**src/rtl/iiravg_mc.sv**
```systemverilog
// iiravg_mc -- time-multiplexed, multi-channel, single-pole recursive averager.
//
//   avg[c] <= avg[c] + ((x - avg[c]) >>> lgalpha)
//
// One subtract/shift/add datapath serves NCHAN channels whose averages live
// in a small state RAM. Each input sample is left-justified into AW bits, so
// there are MAXLG fractional guard bits below the output LSB. The first sample
// of a channel, or any sample with lgalpha == 0, loads the average directly.
// Latency is fixed at 2 cycles. Back-to-back samples on one channel are handled
// by forwarding the stage-2 result into stage 1.
//
// Ports:
//   i_clk      clock
//   i_reset    synchronous, active-high reset
//   i_valid    input sample strobe (at most one sample per cycle)
//   i_chan     channel index of i_data
//   i_data     signed input sample
//   i_lgalpha  smoothing shift, sampled with i_valid, clamped to MAXLG
//   o_valid    output strobe, 2 cycles after i_valid
//   o_chan     channel of o_data
//   o_data     updated average, top OW bits of the accumulator
module iiravg_mc #(
  parameter  int IW    = 16,
  parameter  int OW    = 16,
  parameter  int NCHAN = 4,
  parameter  int MAXLG = 8,
  localparam int LGCH  = $clog2(NCHAN),
  localparam int AW    = ((IW > OW) ? IW : OW) + MAXLG,
  localparam int LGW   = $clog2(MAXLG + 1)
) (
  input  logic                   i_clk,
  input  logic                   i_reset,
  input  logic                   i_valid,
  input  logic [LGCH-1:0]        i_chan,
  input  logic signed [IW-1:0]   i_data,
  input  logic [LGW-1:0]         i_lgalpha,
  output logic                   o_valid,
  output logic [LGCH-1:0]        o_chan,
  output logic signed [OW-1:0]   o_data
);

  // Per-channel state
  logic signed [AW-1:0] avg_mem [NCHAN];
  logic [NCHAN-1:0]     primed_q;

  // Stage 1 registers
  logic                 s1_valid_q;
  logic signed [AW-1:0] s1_xa_q, s1_avg_q;
  logic [LGCH-1:0]      s1_chan_q;
  logic [LGW-1:0]       s1_lg_q;
  logic                 s1_primed_q;

  // Stage 1 next-state values
  logic signed [AW-1:0] s1_xa_d, s1_avg_d;
  logic [LGW-1:0]       s1_lg_d;
  logic                 s1_primed_d;
  logic                 fwd;

  // Stage 2 datapath
  logic signed [AW:0]   diff, adj;
  logic signed [AW-1:0] new_avg;
  logic                 unused_adj_msb;

  always_comb begin
    // NOTE: every always_comb output gets a default first so no path can infer a latch.
    s1_xa_d     = {i_data, {(AW-IW){1'b0}}};
    s1_lg_d     = (i_lgalpha > LGW'(MAXLG)) ? LGW'(MAXLG) : i_lgalpha;
    // The older same-channel sample is writing the RAM on this very edge, so
    // its result (and its primed bit) must bypass the stale RAM contents.
    fwd         = s1_valid_q && (s1_chan_q == i_chan);
    s1_avg_d    = fwd ? new_avg : avg_mem[i_chan];
    s1_primed_d = fwd ? 1'b1    : primed_q[i_chan];
  end

  always_comb begin
    // Sign-extended by one bit: the difference of two AW-bit values always fits.
    diff    = {s1_xa_q[AW-1], s1_xa_q} - {s1_avg_q[AW-1], s1_avg_q};
    adj     = diff >>> s1_lg_q;
    // |adj| <= |diff| and adj has the sign of diff, so the sum stays between
    // the old average and xa and cannot overflow AW bits.
    new_avg = s1_avg_q + adj[AW-1:0];
    if (!s1_primed_q || (s1_lg_q == '0)) begin
      new_avg = s1_xa_q;
    end
  end

  assign unused_adj_msb = adj[AW];

  always_ff @(posedge i_clk) begin
    // NOTE: sequential state uses non-blocking assignments only, so every flop samples pre-edge values.
    if (i_reset) begin
      s1_valid_q <= 1'b0;
    end else begin
      s1_valid_q <= i_valid;
    end
    if (i_valid) begin
      s1_xa_q     <= s1_xa_d;
      s1_avg_q    <= s1_avg_d;
      s1_chan_q   <= i_chan;
      s1_lg_q     <= s1_lg_d;
      s1_primed_q <= s1_primed_d;
    end
  end

  // NOTE: the average RAM is deliberately not reset; the cleared primed bits make stale contents unobservable.
  always_ff @(posedge i_clk) begin
    if (s1_valid_q && !i_reset) begin
      avg_mem[s1_chan_q] <= new_avg;
    end
  end

  always_ff @(posedge i_clk) begin
    if (i_reset) begin
      primed_q <= '0;
    end else if (s1_valid_q) begin
      primed_q[s1_chan_q] <= 1'b1;
    end
  end

  always_ff @(posedge i_clk) begin
    if (i_reset) begin
      o_valid <= 1'b0;
      o_chan  <= '0;
      o_data  <= '0;
    end else begin
      o_valid <= s1_valid_q;
      if (s1_valid_q) begin
        o_chan <= s1_chan_q;
        o_data <= new_avg[AW-1 -: OW];
      end
    end
  end

endmodule
```
**config.mk**
```make
export PLATFORM = ihp-sg13g2
export DESIGN_NAME = iiravg_mc
export DESIGN_NICKNAME = d
export VERILOG_FILES = /design/src/rtl/iiravg_mc.sv
export SDC_FILE = /design/constraint.sdc
export NUM_CORES = 1
export LEC_CHECK = 0
export BUFFER_PORTS_ARGS = -buffer_cell sg13g2_buf_4
export CORE_ASPECT_RATIO = 0.75
export CORE_MARGIN = 25
export CORE_UTILIZATION = 44
export CTS_BUF_LIST = sg13g2_buf_4 sg13g2_buf_8
export DETAILED_ROUTE_END_ITERATION = 16
export PLACE_DENSITY = 0.61
export SYNTH_ARGS = -nofsm -noshare
export SYNTH_HDL_FRONTEND = slang
export SYNTH_SLANG_ARGS = --single-unit
```
**constraint.sdc**
```tcl
create_clock -name i_clk -period 4.65 [get_ports i_clk]
set_input_delay 1.395 -clock i_clk [delete_from_list [all_inputs] [get_ports i_clk]]
set_output_delay 1.395 -clock i_clk [all_outputs]
set_load 0.1 [all_outputs]
```
Word-level counts from Yosys, hierarchy flattened:

Memory sizes are Yosys's and may differ from the RTL's.
Cells that the tools add are included.

* flip-flop bits (word level): 71
* RAM bits: 96
* input port bits: 25
* output and inout bits: 19
* logic and storage cells: 35
* memories: 1

Memories
* avg_mem: depth 4, width 24, rd ports 1, clocked after memory_dff 0, write ports 1, RTL line 43 `logic signed [AW-1:0] avg_mem [NCHAN];`

* $add $sub $neg: 2
* order comparisons: 4
* equal/unequal tests: 1
* shift-type cells: 1
* mux-type cells: 8
* bitwise logic cells: 1
* reductions and logical operators: 7

Operators by type and width (count)
* two-way mux 24 bit: 2
* >>> shifter 25 x 4 -> 24 bit: 1
* subtractor 24 x 24 -> 25 bit: 1
* adder 24 bit: 1
* < comparator 2 x 3 -> 1 bit (second input constant): 2
* greater-than comparator 4 bit (second input constant): 1
* zero test 4 bit: 1
* two-way mux 1 bit: 4
* bitwise OR 4 bit: 1
* logical AND 1 bit: 3
* binary-select mux 1 bit (select 2 bit): 1
* demux 1 bit (select 2 bit): 1
* equality test 2 bit: 1
* >= comparator 2 x 1 -> 1 bit (second input constant): 1
* zero test 1 bit: 2
* logical OR 1 bit: 1

Longest topological paths before layout:

Gate-level depths: netlist of run 1.

* depth in word-level cells: 5
* mapped depth: 32
* gate-level depth less buffers: 20

Worst setup path before layout of run 1:

OpenSTA, ideal clock, no wires.

* kind: register to register
* from: register s1_avg_q[4]
* to: register s1_avg_q[23]
* data arrival time: 3.465 ns
* required time: 4.524 ns
* setup slack: 1.059 ns
* stages on the path, launching flop included: 33
* buffers on the path: 12
* clock period less this slack: 3.591 ns
* path through: dfrbpq_1 -> buf_8 -> nor4_2 -> and2_1 -> buf_8 -> a221oi_1 -> buf_4 -> or3_1 -> buf_4 -> buf_16 -> and3_1 -> or4_1 -> buf_4 -> nor4_1 -> o21ai_1 -> buf_2 -> a221oi_1 -> or3_1 -> buf_2 -> nand4_1 -> buf_2 -> and3_1 -> a21o_1 -> buf_2 -> a221oi_1 -> nor4_2 -> a21o_1 -> buf_8 -> a21o_1 -> a22oi_1 -> o21ai_1 -> buf_2 -> o21ai_1

* longest elaborated chain between the ends: 5

Ends and longest elaborated chain
* from (decl): RTL line 48 `logic signed [AW-1:0] s1_xa_q, s1_avg_q;`
* from (signal assigned): RTL line 98 `s1_avg_q <= s1_avg_d;`
* subtractor 24 x 24 -> 25 bit: RTL line 77 `diff = {s1_xa_q[AW-1], s1_xa_q} - {s1_avg_q[AW-1], s1_avg_q};`
* >>> shifter 25 x 4 -> 24 bit: RTL line 78 `adj = diff >>> s1_lg_q;`
* adder 24 bit (*): RTL line 81 `new_avg = s1_avg_q + adj[AW-1:0];`
* two-way mux 24 bit (*): RTL line 82 `if (!s1_primed_q || (s1_lg_q == '0)) begin`
* two-way mux 24 bit (*): RTL line 71 `s1_avg_d = fwd ? new_avg : avg_mem[i_chan];`

Every way passes the cells marked *; elsewhere a longest branch is shown, timed or not.
A chain may end at the register's enable or synchronous reset.

Worst setup path in the final report of run 1:

* from: register s1_avg_q[10]
* to: register s1_avg_q[13]

Same word-level chain as after synthesis.

==> results of run 1 <==
-- path summary, 6_finish.rpt --
path | startpoint | end | slack [ns] | depth (start not counted)
worst max-delay path | s1_avg_q[10]$_DFFE_PP_ | s1_avg_q[13]$_DFFE_PP_ | 0.28 | 21
worst min-delay path | avg_mem[1][21]$_DFFE_PP_ | avg_mem[1][21]$_DFFE_PP_ | 0.28 | 2
worst max register to register | s1_avg_q[10]$_DFFE_PP_ | s1_avg_q[13]$_DFFE_PP_ | 0.28 | 21
worst min register to register | avg_mem[1][21]$_DFFE_PP_ | avg_mem[1][21]$_DFFE_PP_ | 0.28 | 2
-- registers in the layout (all words and copies together) (netlist names) --
| signal | count |
|---|---|
| avg_mem | 96 |
| s1_avg_q | 24 |
| o_data | 16 |
| s1_xa_q | 16 |
| primed_q | 4 |
| s1_lg_q | 4 |
| o_chan | 2 |
| s1_chan_q | 2 |
| o_valid | 1 |
| s1_primed_q | 1 |
| s1_valid_q | 1 |
-- critical path: stages (launching register included) --
cell      delay (ns)
dfrbpq_1        0.27
buf_2           0.19
nor2b_1         0.20
nor3_1          0.09
a221oi_1        0.28
a22oi_1         0.16
or4_1           0.27
mux4_1          0.29
a221oi_1        0.23
nor3_1          0.10
or4_1           0.25
a22oi_1         0.23
a21o_1          0.23
nand4_1         0.23
nand4_1         0.10
nand4_1         0.19
o21ai_1         0.23
xnor2_1         0.13
o21ai_1         0.29
mux2_1          0.18
nand2_1         0.05
o21ai_1         0.04
-- power breakdown --
part / internal [W] / switching (W)
logic: 0.00141 / 0.00217
registers: 0.00260 / 0.000235
clock network: 0.000776 / 0.000448
-- area by class of cell --
cell class	count	share of cell area
multi-input combinational	1276	0.523
sequential	167	0.308
timing repair buffer	198	0.0687
tie	167	0.0456
clock buffer	49	0.0435
inverter	48	0.00990
clock inverter	7	0.00143
-- cell families after synthesis --
| group | after synthesis |
|---|---|
| AND/OR/NAND/NOR | 683 |
| AO/OA/AOI/OAI | 428 |
| buffers and inverters | 273 |
| flip-flops | 167 |
| multiplexers | 112 |
| XOR/XNOR | 53 |
| other | 1 |
-- cell usage in the layout, fill, tap and decap left out, types with 14 or more instances in the layout --
cell type,synthesis,routed
nand2_1,216,216
o21ai_1,177,177
dfrbpq_1,167,167
tiehi,1,167
nor2_1,141,141
buf_1,151,140
a21oi_1,116,116
mux2_1,78,78
inv_1,47,54
a221oi_1,54,54
buf_8,8,52
nand3_1,49,49
a21o_1,49,49
nand2b_1,46,46
buf_4,13,44
xnor2_1,40,40
nor2b_1,39,39
mux4_1,34,34
and2_1,32,32
nor3_1,31,31
a22oi_1,30,30
nand4_1,26,26
and3_1,17,17
or3_1,14,14
or2_1,14,14
or4_1,14,14
-- metrics by stage --
step                 util  TNS (ns)  setup WS (ns)  cell area, um2
finish              0.490         0          0.283           26600
detailed placement  0.463    -0.649         -0.111           25100
global placement    0.463         0          0.110           25100
floorplan               -         0           1.06           25600
CTS                 0.486         0         0.0527           26300
global route        0.490         0         0.0176           26600
-- routing by layer --
metal   GRT usage  part of all wire  vias up
Metal5   0.000463            0.0034        -
Metal4   0.000259             0.028       14
Metal3      0.166              0.51      335
Metal2      0.185              0.46     5772
Metal1          -                 -     6334
-- repair_timing --
action	CTS	global route
pin swaps	1	11
setup endpoints to repair	19	43
hold endpoints to repair	0	0
setup buffers	2	23
gates resized for setup	0	0
==> metrics.md, run 1 <==
| Metric | Value |
|---|---|
| Routed Metal2 length | 25600 um |
| Clock Skew | 0.00877 ns |
| Complex-gate fraction of the synthesized area | 0.181 |
| Failing checks | max-fanout violations |
| Fmax | 0.229 GHz |
| Storage cell area | 0.00818 mm2 |
| Final period util | 0.939 |
| DIE AREA | 0.0816 mm2 |
| Area growth syn-to-layout | 9.17% |
| Synthesis warning total | 1 |
| Initial antenna violation count | 0 |
| Final Instance Count excl. Fillers | 1912 |
| Synthesized area | 0.0243 mm2 |
| Ys flop type | dfrbpq_1 |
| Max-slew violations | 0 |
| Detailed placement HPWL | 44900 um |
| Post-synthesis mux area share | 0.111 |
| Post-synth top cells | nand2_1, o21ai_1, dfrbpq_1 |
| Status | finished, violations left |
| Synth Register Bits | 167 |
| Area leader, netlist | dfrbpq_1 |
| Core area | 0.0542 mm2 |
| Footprint of the multi-input gates | 0.0139 mm2 |
| TritonCTS clock tree | built |
| Setup crit end kind | flop |
| Die Ht | 254 um |
| Pwr Total | 0.00764 W |
| DRC errors left | 0 |
| Tmin final | 4.37 ns |
| Pins over their fanout limit | 1 |
| XOR/XNOR Fraction of Synth Area | 0.0316 |
| Hold Buf Count CTS | 0 |
| Most frequent cell after synthesis | nand2_1 |
| Synth top area cells | dfrbpq_1, o21ai_1, nand2_1, mux2_1, mux4_1 |
| Critical path type | flop to flop |
| Unique masters post-synth | 39 |
| Cts bufs inserted | 49 |
| Synthesized instance count | 1717 |
| ANT nets after route | 0 |
| Vias in the first global route | 12500 |
| Area share of the largest cell type after synthesis | 0.336 |
| Hold slack | 0.283 ns |
| GP Congestion | 0.513 |
| Nature of the critical path startpoint | flop |
| Diodes inserted | 0 |
| Root Buffer | buf_8 |
| Clock tree buffer depth | 3 |
| Tapcells | 0 |
| Register area share after synthesis | 0.336 |
| NumNets Final | 1932 |
| Pre-antenna DRT Iters | 5 |
| Clock transition at path regs | 0.03 ns |
| Metal4 WL | 1570 um |
| Final Hold Violating Endpoints | 0 |
| Vias | 12500 |
| Starting Density | 0.449 |
| Die width | 322 um |
| Sink Count | 167 |
| Filler instances | 3269 |
| Mean Syn Cell Area | 14.2 um2 |
| Port Buf Inserts | 43 |
| Maximum VDD drop | 13600 uV |
| Combinational family with the most area after synthesis | simple AND/OR/NAND/NOR gates |
| I/O pin cnt | 44 |
| Largest net degree at the start of global routing | 17 |
| GRT overflow | 0 |
| Wire length per cell | 29.1 um |
| Slew @ Worst Pin | 0.548 ns |
| Critical Path RT | 4.84 ns |
| Max FO, Critical Path | 8 |
| Max-cap violation count | 0 |
| H-tree Lvls | 5 |
| Row count | 53 |
| Worst-Skew Late Latency | 0.31 ns |
| Simple logic cell fraction of the synthesized area | 0.247 |
| Arrival time worst endpoint | 4.55 ns |
| Routed wire length | 55600 um |
| First-pass GRT wire length | 85000 um |
| Gr usage total | 0.0877 |
| RSZ-0062 raised after global routing | no |
| Share of layout cells above drive strength 1 | 0.0659 |
| Placed Cells incl. Taps | 1831 |
| Final setup viols | 0 |
| Leakage power | 1840 nW |
| Vias per cell | 6.51 |
| Pwr Density | 288 mW/mm2 |
| Min-Delay Path Class | flop to flop |
| Metal3 WL | 28200 um |
| Initial drt markers | 822 |
| Rel. slew slack | 0.781 |
(Power assumes the default switching activity.)
==> run 2, diff against run 1 <==
==> config.mk (replaced) <==
export PLATFORM = ihp-sg13g2
export DESIGN_NAME = iiravg_mc
export DESIGN_NICKNAME = d
export VERILOG_FILES = /design/src/rtl/iiravg_mc.sv
export SDC_FILE = /design/constraint.sdc
export NUM_CORES = 1
export LEC_CHECK = 0
export CORE_ASPECT_RATIO = 0.75
export CORE_MARGIN = 25
export CORE_UTILIZATION = 44
export CTS_BUF_LIST = sg13g2_buf_4 sg13g2_buf_8
export DETAILED_ROUTE_END_ITERATION = 16
export DONT_BUFFER_PORTS = 1
export PLACE_DENSITY = 0.63
export RECOVER_POWER = 100
export SYNTH_ARGS = -nofsm -noshare
export SYNTH_HDL_FRONTEND = slang
export SYNTH_SLANG_ARGS = --single-unit
==> constraint.sdc (replaced) <==
create_clock -name i_clk -period 4 [get_ports i_clk]
set_input_delay 1.2 -clock i_clk [delete_from_list [all_inputs] [get_ports i_clk]]
set_output_delay 1.2 -clock i_clk [all_outputs]
set_load 0.1 [all_outputs]
==> run 2 against run 1 <==
Effect of this change: the run still ends with max-fanout violations unresolved; critical path depth grew 4; first-iteration DRC count fell by 12%; fmax is 12% higher; non-clock buffer count up 62; worst hold slack got worse by 0.0025 ns; sequential power increased by 19%; global-route usage grew 0.12 points; combinational power is 24% higher; die area stayed put; flip-flop and latch count unchanged; largest cell class unchanged.
==> metrics.md, run 2 (synthesis gave the netlist of run 1 again) <==
| Metric | Value |
|---|---|
| Clock transition at path regs | 0.03 ns (about the same) |
| Routed Metal2 length | 26600 um (+4.1%) |
| Clock tree buffer depth | 3 (unchanged) |
| Root Buffer | buf_8 |
| GRT overflow | 0 (unchanged) |
| Sink Count | 167 (unchanged) |
| Final period util | 0.975 (+0.0356) |
| Setup crit end kind | flop |
| Row count | 53 (unchanged) |
| Area after DPL | 0.0248 mm2 (-1.4%) |
| Hold slack | 0.280 ns (-0.00253 ns) |
| Tmin final | 3.90 ns (-0.468 ns) |
| Max-cap violation count | 0 (unchanged) |
| Worst path depth | 25 (+19%) |
| Initial antenna violation count | 0 (unchanged) |
| Fmax | 0.256 GHz (+12%) |
| Regs by FF count | avg_mem x96, s1_avg_q x24 |
| Status | finished, violations left |
| Largest net degree at the start of global routing | 74 (+57) |
| Largest register FFs | 96 (unchanged) |
| Detailed placement HPWL | 44200 um (-1.7%) |
| NumNets Final | 1994 (+3.2%) |
| Final Instance Area | 0.0270 mm2 (+1.6%) |
| GP Congestion | 0.509 (-0.82%) |
| Core area | 0.0542 mm2 (unchanged) |
| CP top delay family | compound AO/OA/AOI/OAI gates |
| Final setup viols | 0 (unchanged) |
| Cts bufs inserted | 49 (unchanged) |
| Slew @ Worst Pin | 0.513 ns (-0.0351 ns) |
| Max-slew violations | 0 (unchanged) |
| Pwr Density | 343 mW/mm2 (+19%) |
| Diodes inserted | 0 (unchanged) |
| Gr usage total | 0.0889 (+0.00118) |
| ANT nets after route | 0 (unchanged) |
| DIE AREA | 0.0816 mm2 (unchanged) |
| Biggest register | avg_mem |
| Die Ht | 254 um (unchanged) |
| TritonCTS clock tree | built |
| Vias per cell | 6.44 (-1.1%) |
| Tapcells | 0 (unchanged) |
| Rel. slew slack | 0.795 (+0.0140) |
| Vias | 12700 (+2.1%) |
| Area growth syn-to-layout | 11.0% |
| Starting Density | 0.449 (unchanged) |
| CP bufs+invs | 5 (+4) |
| Setup_tns | 0 ns (unchanged) |
| Routed wire length | 57100 um (+2.8%) |
| Leakage power | 1810 nW (-1.7%) |
| Metal4 WL | 1590 um (+1.3%) |
| DRC errors left | 0 (unchanged) |
| Hold Path Cell Cnt | 2 (unchanged) |
| Metal3 WL | 28700 um (+1.6%) |
| R2R depth | 25 (+19%) |
| RSZ-0062 raised after global routing | yes |
| Arrival time worst endpoint | 4.07 ns (-0.48 ns) |
| Final Hold Violating Endpoints | 0 (unchanged) |
| Share of layout cells above drive strength 1 | 0.0790 (+0.0131) |
| Min-Delay Path Class | flop to flop |
| Pre-CTS setup slack | -0.184 ns (-0.0733 ns) |
| Clock Skew | 0.0166 ns (+0.00788 ns) |
| Max incr delay on CP | 0.25 ns (-0.04 ns) |
| I/O pin cnt | 44 (unchanged) |
| Wire length per cell | 28.9 um (-0.45%) |
| Nature of the critical path startpoint | flop |
| First-pass GRT wire length | 86100 um (+1.3%) |
| Failing checks | max-fanout violations |
| Final worst slack | 0.101 ns (-0.182 ns) |
| Critical path's slowest cell | or4_1 |
| Die width | 322 um (unchanged) |
| Commonest non-fill, non-tap cell in the layout | buf_1 |
| Most frequent cells in the layout | buf_1, nand2_1, o21ai_1 |
| Worst-Skew Late Latency | 0.32 ns (about the same) |
| Maximum VDD drop | 5500 uV (-60%) |
| Port Buf Inserts | 0 (-100%) |
| Filler instances | 3251 (-0.55%) |
| H-tree Lvls | 5 (unchanged) |
| Vias in the first global route | 12700 (+1.0%) |
| Hold Buf Count CTS | 0 (unchanged) |
| Critical path type | flop to flop |
| Pins over their fanout limit | 1 (unchanged) |
| Pre-antenna DRT Iters | 5 (unchanged) |
| Critical Path RT | 4.17 ns (-0.67 ns) |
| Initial drt markers | 726 (-12%) |
| Max FO, Critical Path | 7 (-1) |
==> run 2: changes by cell type in the layout (fill, tap and decap cells not counted), moves of 5 or more <==
cell and change:
buf_4 -41, nor4_2 +5, buf_1 +76, dfrbpq_2 +12, a21oi_1 -8, nor4_1 -5
a21oi_2 +8, buf_2 +24, dfrbpq_1 -12
==> run 2: cell type report <==
class	count	area, um2	share of cell area
clock inverters	7	38.1	0.00141
inverters	48	267	0.00987
flip-flops and latches	167	8200	0.304
clock buffers	49	1160	0.0428
repair buffers	260	2070	0.0766
tie cells	167	1210	0.0449
multi-input cells	1276	14100	0.521
==> run 2: repair_timing <==
action | in CTS | in global routing
setup buffers | 13 | 82
resized for setup | 3 | 63
setup endpoints to repair | 33 | 74
pin swaps | 14 | 88
==> run 2: per-stage QoR <==
stage,utilization,instances,total power (W)
after CTS,0.481,1893,0.00881
after global routing,0.498,1974,0.00979
after detailed placement,0.457,1824,0.00729
final,0.498,1974,0.00928
after floorplan,-,1883,0.00654
after global placement,0.457,1824,0.00721
==> run 2: worst min-delay path: cells and delay by family, from the launching register on <==
| kind | cells | cell delay (ns) |
|---|---|---|
| compound gates | 1 | 0.04 |
| flops | 1 | 0.17 |
| simple gates | 1 | 0.03 |
==> run 2: per-layer routing <==
metal	vias to the layer above	share of wire	global-route usage
Metal1	6453	-	-
Metal3	343	0.50	0.167
Metal2	5909	0.47	0.187
Metal5	-	0.0037	0.000925
Metal4	14	0.028	0.00135
==> run 2: final timing paths <==
kind	from	end	slack, ns
max	s1_avg_q[10]$_DFFE_PP_	avg_mem[3][23]$_DFFE_PP_	0.10
max reg2reg	s1_avg_q[10]$_DFFE_PP_	avg_mem[3][23]$_DFFE_PP_	0.10
min reg2reg	avg_mem[2][7]$_DFFE_PP_	avg_mem[2][7]$_DFFE_PP_	0.28
min	avg_mem[2][7]$_DFFE_PP_	avg_mem[2][7]$_DFFE_PP_	0.28
==> run 2: power breakdown <==
part | total [W] | switching, W | internal, W
clock | 0.00146 | 0.000559 | 0.000903
combinational | 0.00445 | 0.00256 | 0.00189
sequential | 0.00337 | 0.000339 | 0.00303
total | 0.00928 | 0.00346 | 0.00582
==> run 3, diff against run 2 <==
--- a/config.mk
+++ b/config.mk
@@ -11,8 +11,10 @@
 export CTS_BUF_LIST = sg13g2_buf_4 sg13g2_buf_8
 export DETAILED_ROUTE_END_ITERATION = 16
 export DONT_BUFFER_PORTS = 1
+export MAX_ROUTING_LAYER = Metal4
 export PLACE_DENSITY = 0.63
 export RECOVER_POWER = 100
+export SKIP_CTS_REPAIR_TIMING = 1
 export SYNTH_ARGS = -nofsm -noshare
 export SYNTH_HDL_FRONTEND = slang
 export SYNTH_SLANG_ARGS = --single-unit
==> constraint.sdc (replaced) <==
create_clock -name i_clk -period 4 [get_ports i_clk]
set_input_delay 0.6 -clock i_clk [delete_from_list [all_inputs] [get_ports i_clk]]
set_output_delay 0.6 -clock i_clk [all_outputs]
set_load 0.1 [all_outputs]
==> run 3 against run 2 <==
Effect of this change: the run still ends with max-fanout violations unresolved; global-route usage up 3.4 points; non-clock buffer count grew 6; critical path depth up 2; total power about the same; combinational power barely moved; worst hold slack better by 0.0017 ns; final cell count increased by 0.30%; setup slack got worse by 0.031 ns; flip-flop and latch count stayed put; final area hardly changed; register-to-register slack lost 0.03 ns; sequential power about the same.
==> metrics.md, run 3 (synthesis gave the netlist of run 1 again) <==
| Metric | Value |
|---|---|
| Status | finished, violations left |
| Failing checks | max-fanout violations |
| Worst-Skew Late Latency | 0.32 ns (about the same) |
| Cts bufs inserted | 49 (unchanged) |
| Crit path from | s1_avg_q[4]$_DFFE_PP_ |
| Largest register FFs | 96 (unchanged) |
| Row count | 53 (unchanged) |
| Area after DPL | 0.0248 mm2 (about the same) |
| Port Buf Inserts | 0 (unchanged) |
| DRC errors left | 0 (unchanged) |
| Max-slew violations | 0 (unchanged) |
| Footprint of the multi-input gates | 0.0141 mm2 (+0.12%) |
| Most frequent cells in the layout | buf_1, nand2_1, o21ai_1 |
| Die Ht | 254 um (unchanged) |
| ANT nets after route | 0 (unchanged) |
| Clock tree buffer depth | 3 (unchanged) |
| Hold Path Cell Cnt | 2 (unchanged) |
| Internal power | 0.00579 W (-0.42%) |
| Vias in the first global route | 12700 (+0.25%) |
| Reg2reg end | avg_mem[0][17]$_DFFE_PP_ |
| Initial antenna violation count | 0 (unchanged) |
| Hold slack | 0.282 ns (+0.00169 ns) |
| Tmin final | 3.93 ns (+0.0306 ns) |
| Share of layout cells above drive strength 1 | 0.0788 (-0.000239) |
| First-pass GRT wire length | 86200 um (+0.11%) |
| Area growth syn-to-layout | 11.0% (about the same) |
| Clock power share | 0.157 (about the same) |
| Sequential share of power | 0.362 (about the same) |
| Max-cap violation count | 0 (unchanged) |
| Routed wire length | 57800 um (+1.2%) |
| TritonCTS clock tree | built |
| Arrival time worst endpoint | 4.12 ns (+0.05 ns) |
| Starting Density | 0.449 (unchanged) |
| Gr usage total | 0.123 (+0.0344) |
| Storage cell area | 0.00821 mm2 (about the same) |
| Clock transition at path regs | 0.03 ns (about the same) |
| R2R depth | 27 (+8.0%) |
| Final Instance Count excl. Fillers | 1980 (+0.30%) |
| Detailed placement HPWL | 44500 um (+0.83%) |
| Final Hold Violating Endpoints | 0 (unchanged) |
| Setup crit end kind | flop |
| Core area | 0.0542 mm2 (unchanged) |
| Clock Skew | 0.0157 ns (-0.000928 ns) |
| Critical path type | flop to flop |
| I/O pin cnt | 44 (unchanged) |
| Biggest register | avg_mem |
| H-tree Lvls | 5 (unchanged) |
| Reg-to-reg slack, setup | 0.07 ns (-0.03 ns) |
| Final Instance Area | 0.0270 mm2 (about the same) |
| Combinational power share | 0.481 (about the same) |
| Initial drt markers | 783 (+7.9%) |
| Final setup viols | 0 (unchanged) |
| Commonest non-fill, non-tap cell in the layout | buf_1 |
| Pins over their fanout limit | 1 (unchanged) |
| Sink Count | 167 (unchanged) |
| Largest net degree at the start of global routing | 74 (unchanged) |
| Leakage power | 1820 nW (+0.13%) |
| Maximum VDD drop | 12700 uV (+130%) |
| Switching portion of total power | 0.375 (+0.00205) |
| Die width | 322 um (unchanged) |
| Wire length per cell | 29.2 um (+0.91%) |
| Placed Cells incl. Taps | 1824 (unchanged) |
| Slew @ Worst Pin | 0.525 ns (+0.0123 ns) |
| Nature of the critical path startpoint | flop |
| GRT overflow | 0 (unchanged) |
| Rel. slew slack | 0.790 (-0.00491) |
| Min-Delay Path Class | flop to flop |
| GP Congestion | 0.640 (+26%) |
| Worst r2r src | s1_avg_q[4]$_DFFE_PP_ |
| Final period util | 0.982 (+0.00766) |
| Max FO, Critical Path | 6 (-1) |
| Fmax | 0.254 GHz (-0.78%) |
| Critical path endpoint | avg_mem[0][17]$_DFFE_PP_ |
| Vias per cell | 6.56 (+1.9%) |
| RSZ-0062 raised after global routing | yes |
| Pwr Density | 343 mW/mm2 (-0.10%) |
| Vias | 13000 (+2.2%) |
| Critical Path RT | 4.19 ns (+0.02 ns) |
| Tapcells | 0 (unchanged) |
| Pre-antenna DRT Iters | 5 (unchanged) |
| Root Buffer | buf_8 |
| Filler instances | 3248 (-0.092%) |
| Diodes inserted | 0 (unchanged) |
| Psw | 0.00348 W (+0.46%) |
| DIE AREA | 0.0816 mm2 (unchanged) |
| Regs by FF count | avg_mem x96, s1_avg_q x24 |
| NumNets Final | 2000 (+0.30%) |
==> run 3: changes by cell type in the layout (fill, tap and decap cells not counted), sizes merged <==
cell	previous run	this run
buf	309	315
==> run 3: worst min path at each step <==
stage | startpoint | end
after global routing | i_reset | o_data[11]$_SDFFE_PP0P_
after CTS | avg_mem[2][18]$_DFFE_PP_ | avg_mem[2][18]$_DFFE_PP_
final | avg_mem[2][18]$_DFFE_PP_ | avg_mem[2][18]$_DFFE_PP_
after global placement | avg_mem[0][4]$_DFFE_PP_ | avg_mem[0][4]$_DFFE_PP_
after floorplan | avg_mem[1][10]$_DFFE_PP_ | avg_mem[1][10]$_DFFE_PP_
after detailed placement | avg_mem[2][18]$_DFFE_PP_ | avg_mem[2][18]$_DFFE_PP_
==> run 3: per-stage QoR <==
| step | setup TNS (ns) | util | power, W | setup slack, ns |
|---|---|---|---|---|
| after floorplan | 0 | - | 0.00654 | 0.409 |
| after global routing | -2.91 | 0.498 | 0.00976 | -0.113 |
| final | 0 | 0.498 | 0.00927 | 0.0704 |
| after CTS | -3.37 | 0.479 | 0.00878 | -0.242 |
| after global placement | -0.801 | 0.457 | 0.00721 | -0.0982 |
| after detailed placement | -2.31 | 0.457 | 0.00730 | -0.199 |
==> run 3: final cells by class <==
cell class,count,share of cell area
Clock buffer,49,0.0428
Clock inverter,7,0.00141
Inverter,48,0.00980
Multi-Input combinational cell,1276,0.521
Sequential cell,167,0.304
Tie cell,167,0.0449
Timing Repair Buffer,266,0.0760
==> run 3: power groups by stage <==
stage          Combinational, W  Sequential, W  Clock, W
2_1_floorplan           0.00333        0.00321         0
3_3_place_gp            0.00385        0.00336         0
3_5_place_dp            0.00392        0.00338         0
4_1_cts                 0.00395        0.00336   0.00147
5_1_grt                 0.00481        0.00340   0.00155
6_report                0.00446        0.00336   0.00145
==> run 3: worst max-delay path, cell delays in order, from the launching register on <==
cell and delay, ns:
dfrbpq_2 0.19, nor4_2 0.21, buf_2 0.15, a221oi_1 0.10
buf_2 0.13, or4_1 0.21, a21oi_1 0.12, a22oi_1 0.13
a21o_1 0.16, a221oi_1 0.25, buf_1 0.15, nand3b_1 0.10
nand2_1 0.10, nor4_2 0.22, buf_1 0.12, buf_1 0.08
and3_1 0.12, a21oi_1 0.10, nand4_1 0.07, nand4_1 0.21
a221oi_1 0.14, buf_2 0.15, nor3_1 0.07, nor2_1 0.11
a221oi_1 0.10, a221oi_1 0.12, buf_4 0.16, a21oi_2 0.06
==> run 3: per-layer routing <==
metal   global-route usage  wire [um]
Metal4                   0       2320
Metal3               0.168      29100
Metal5                   -          0
Metal2               0.191      26400
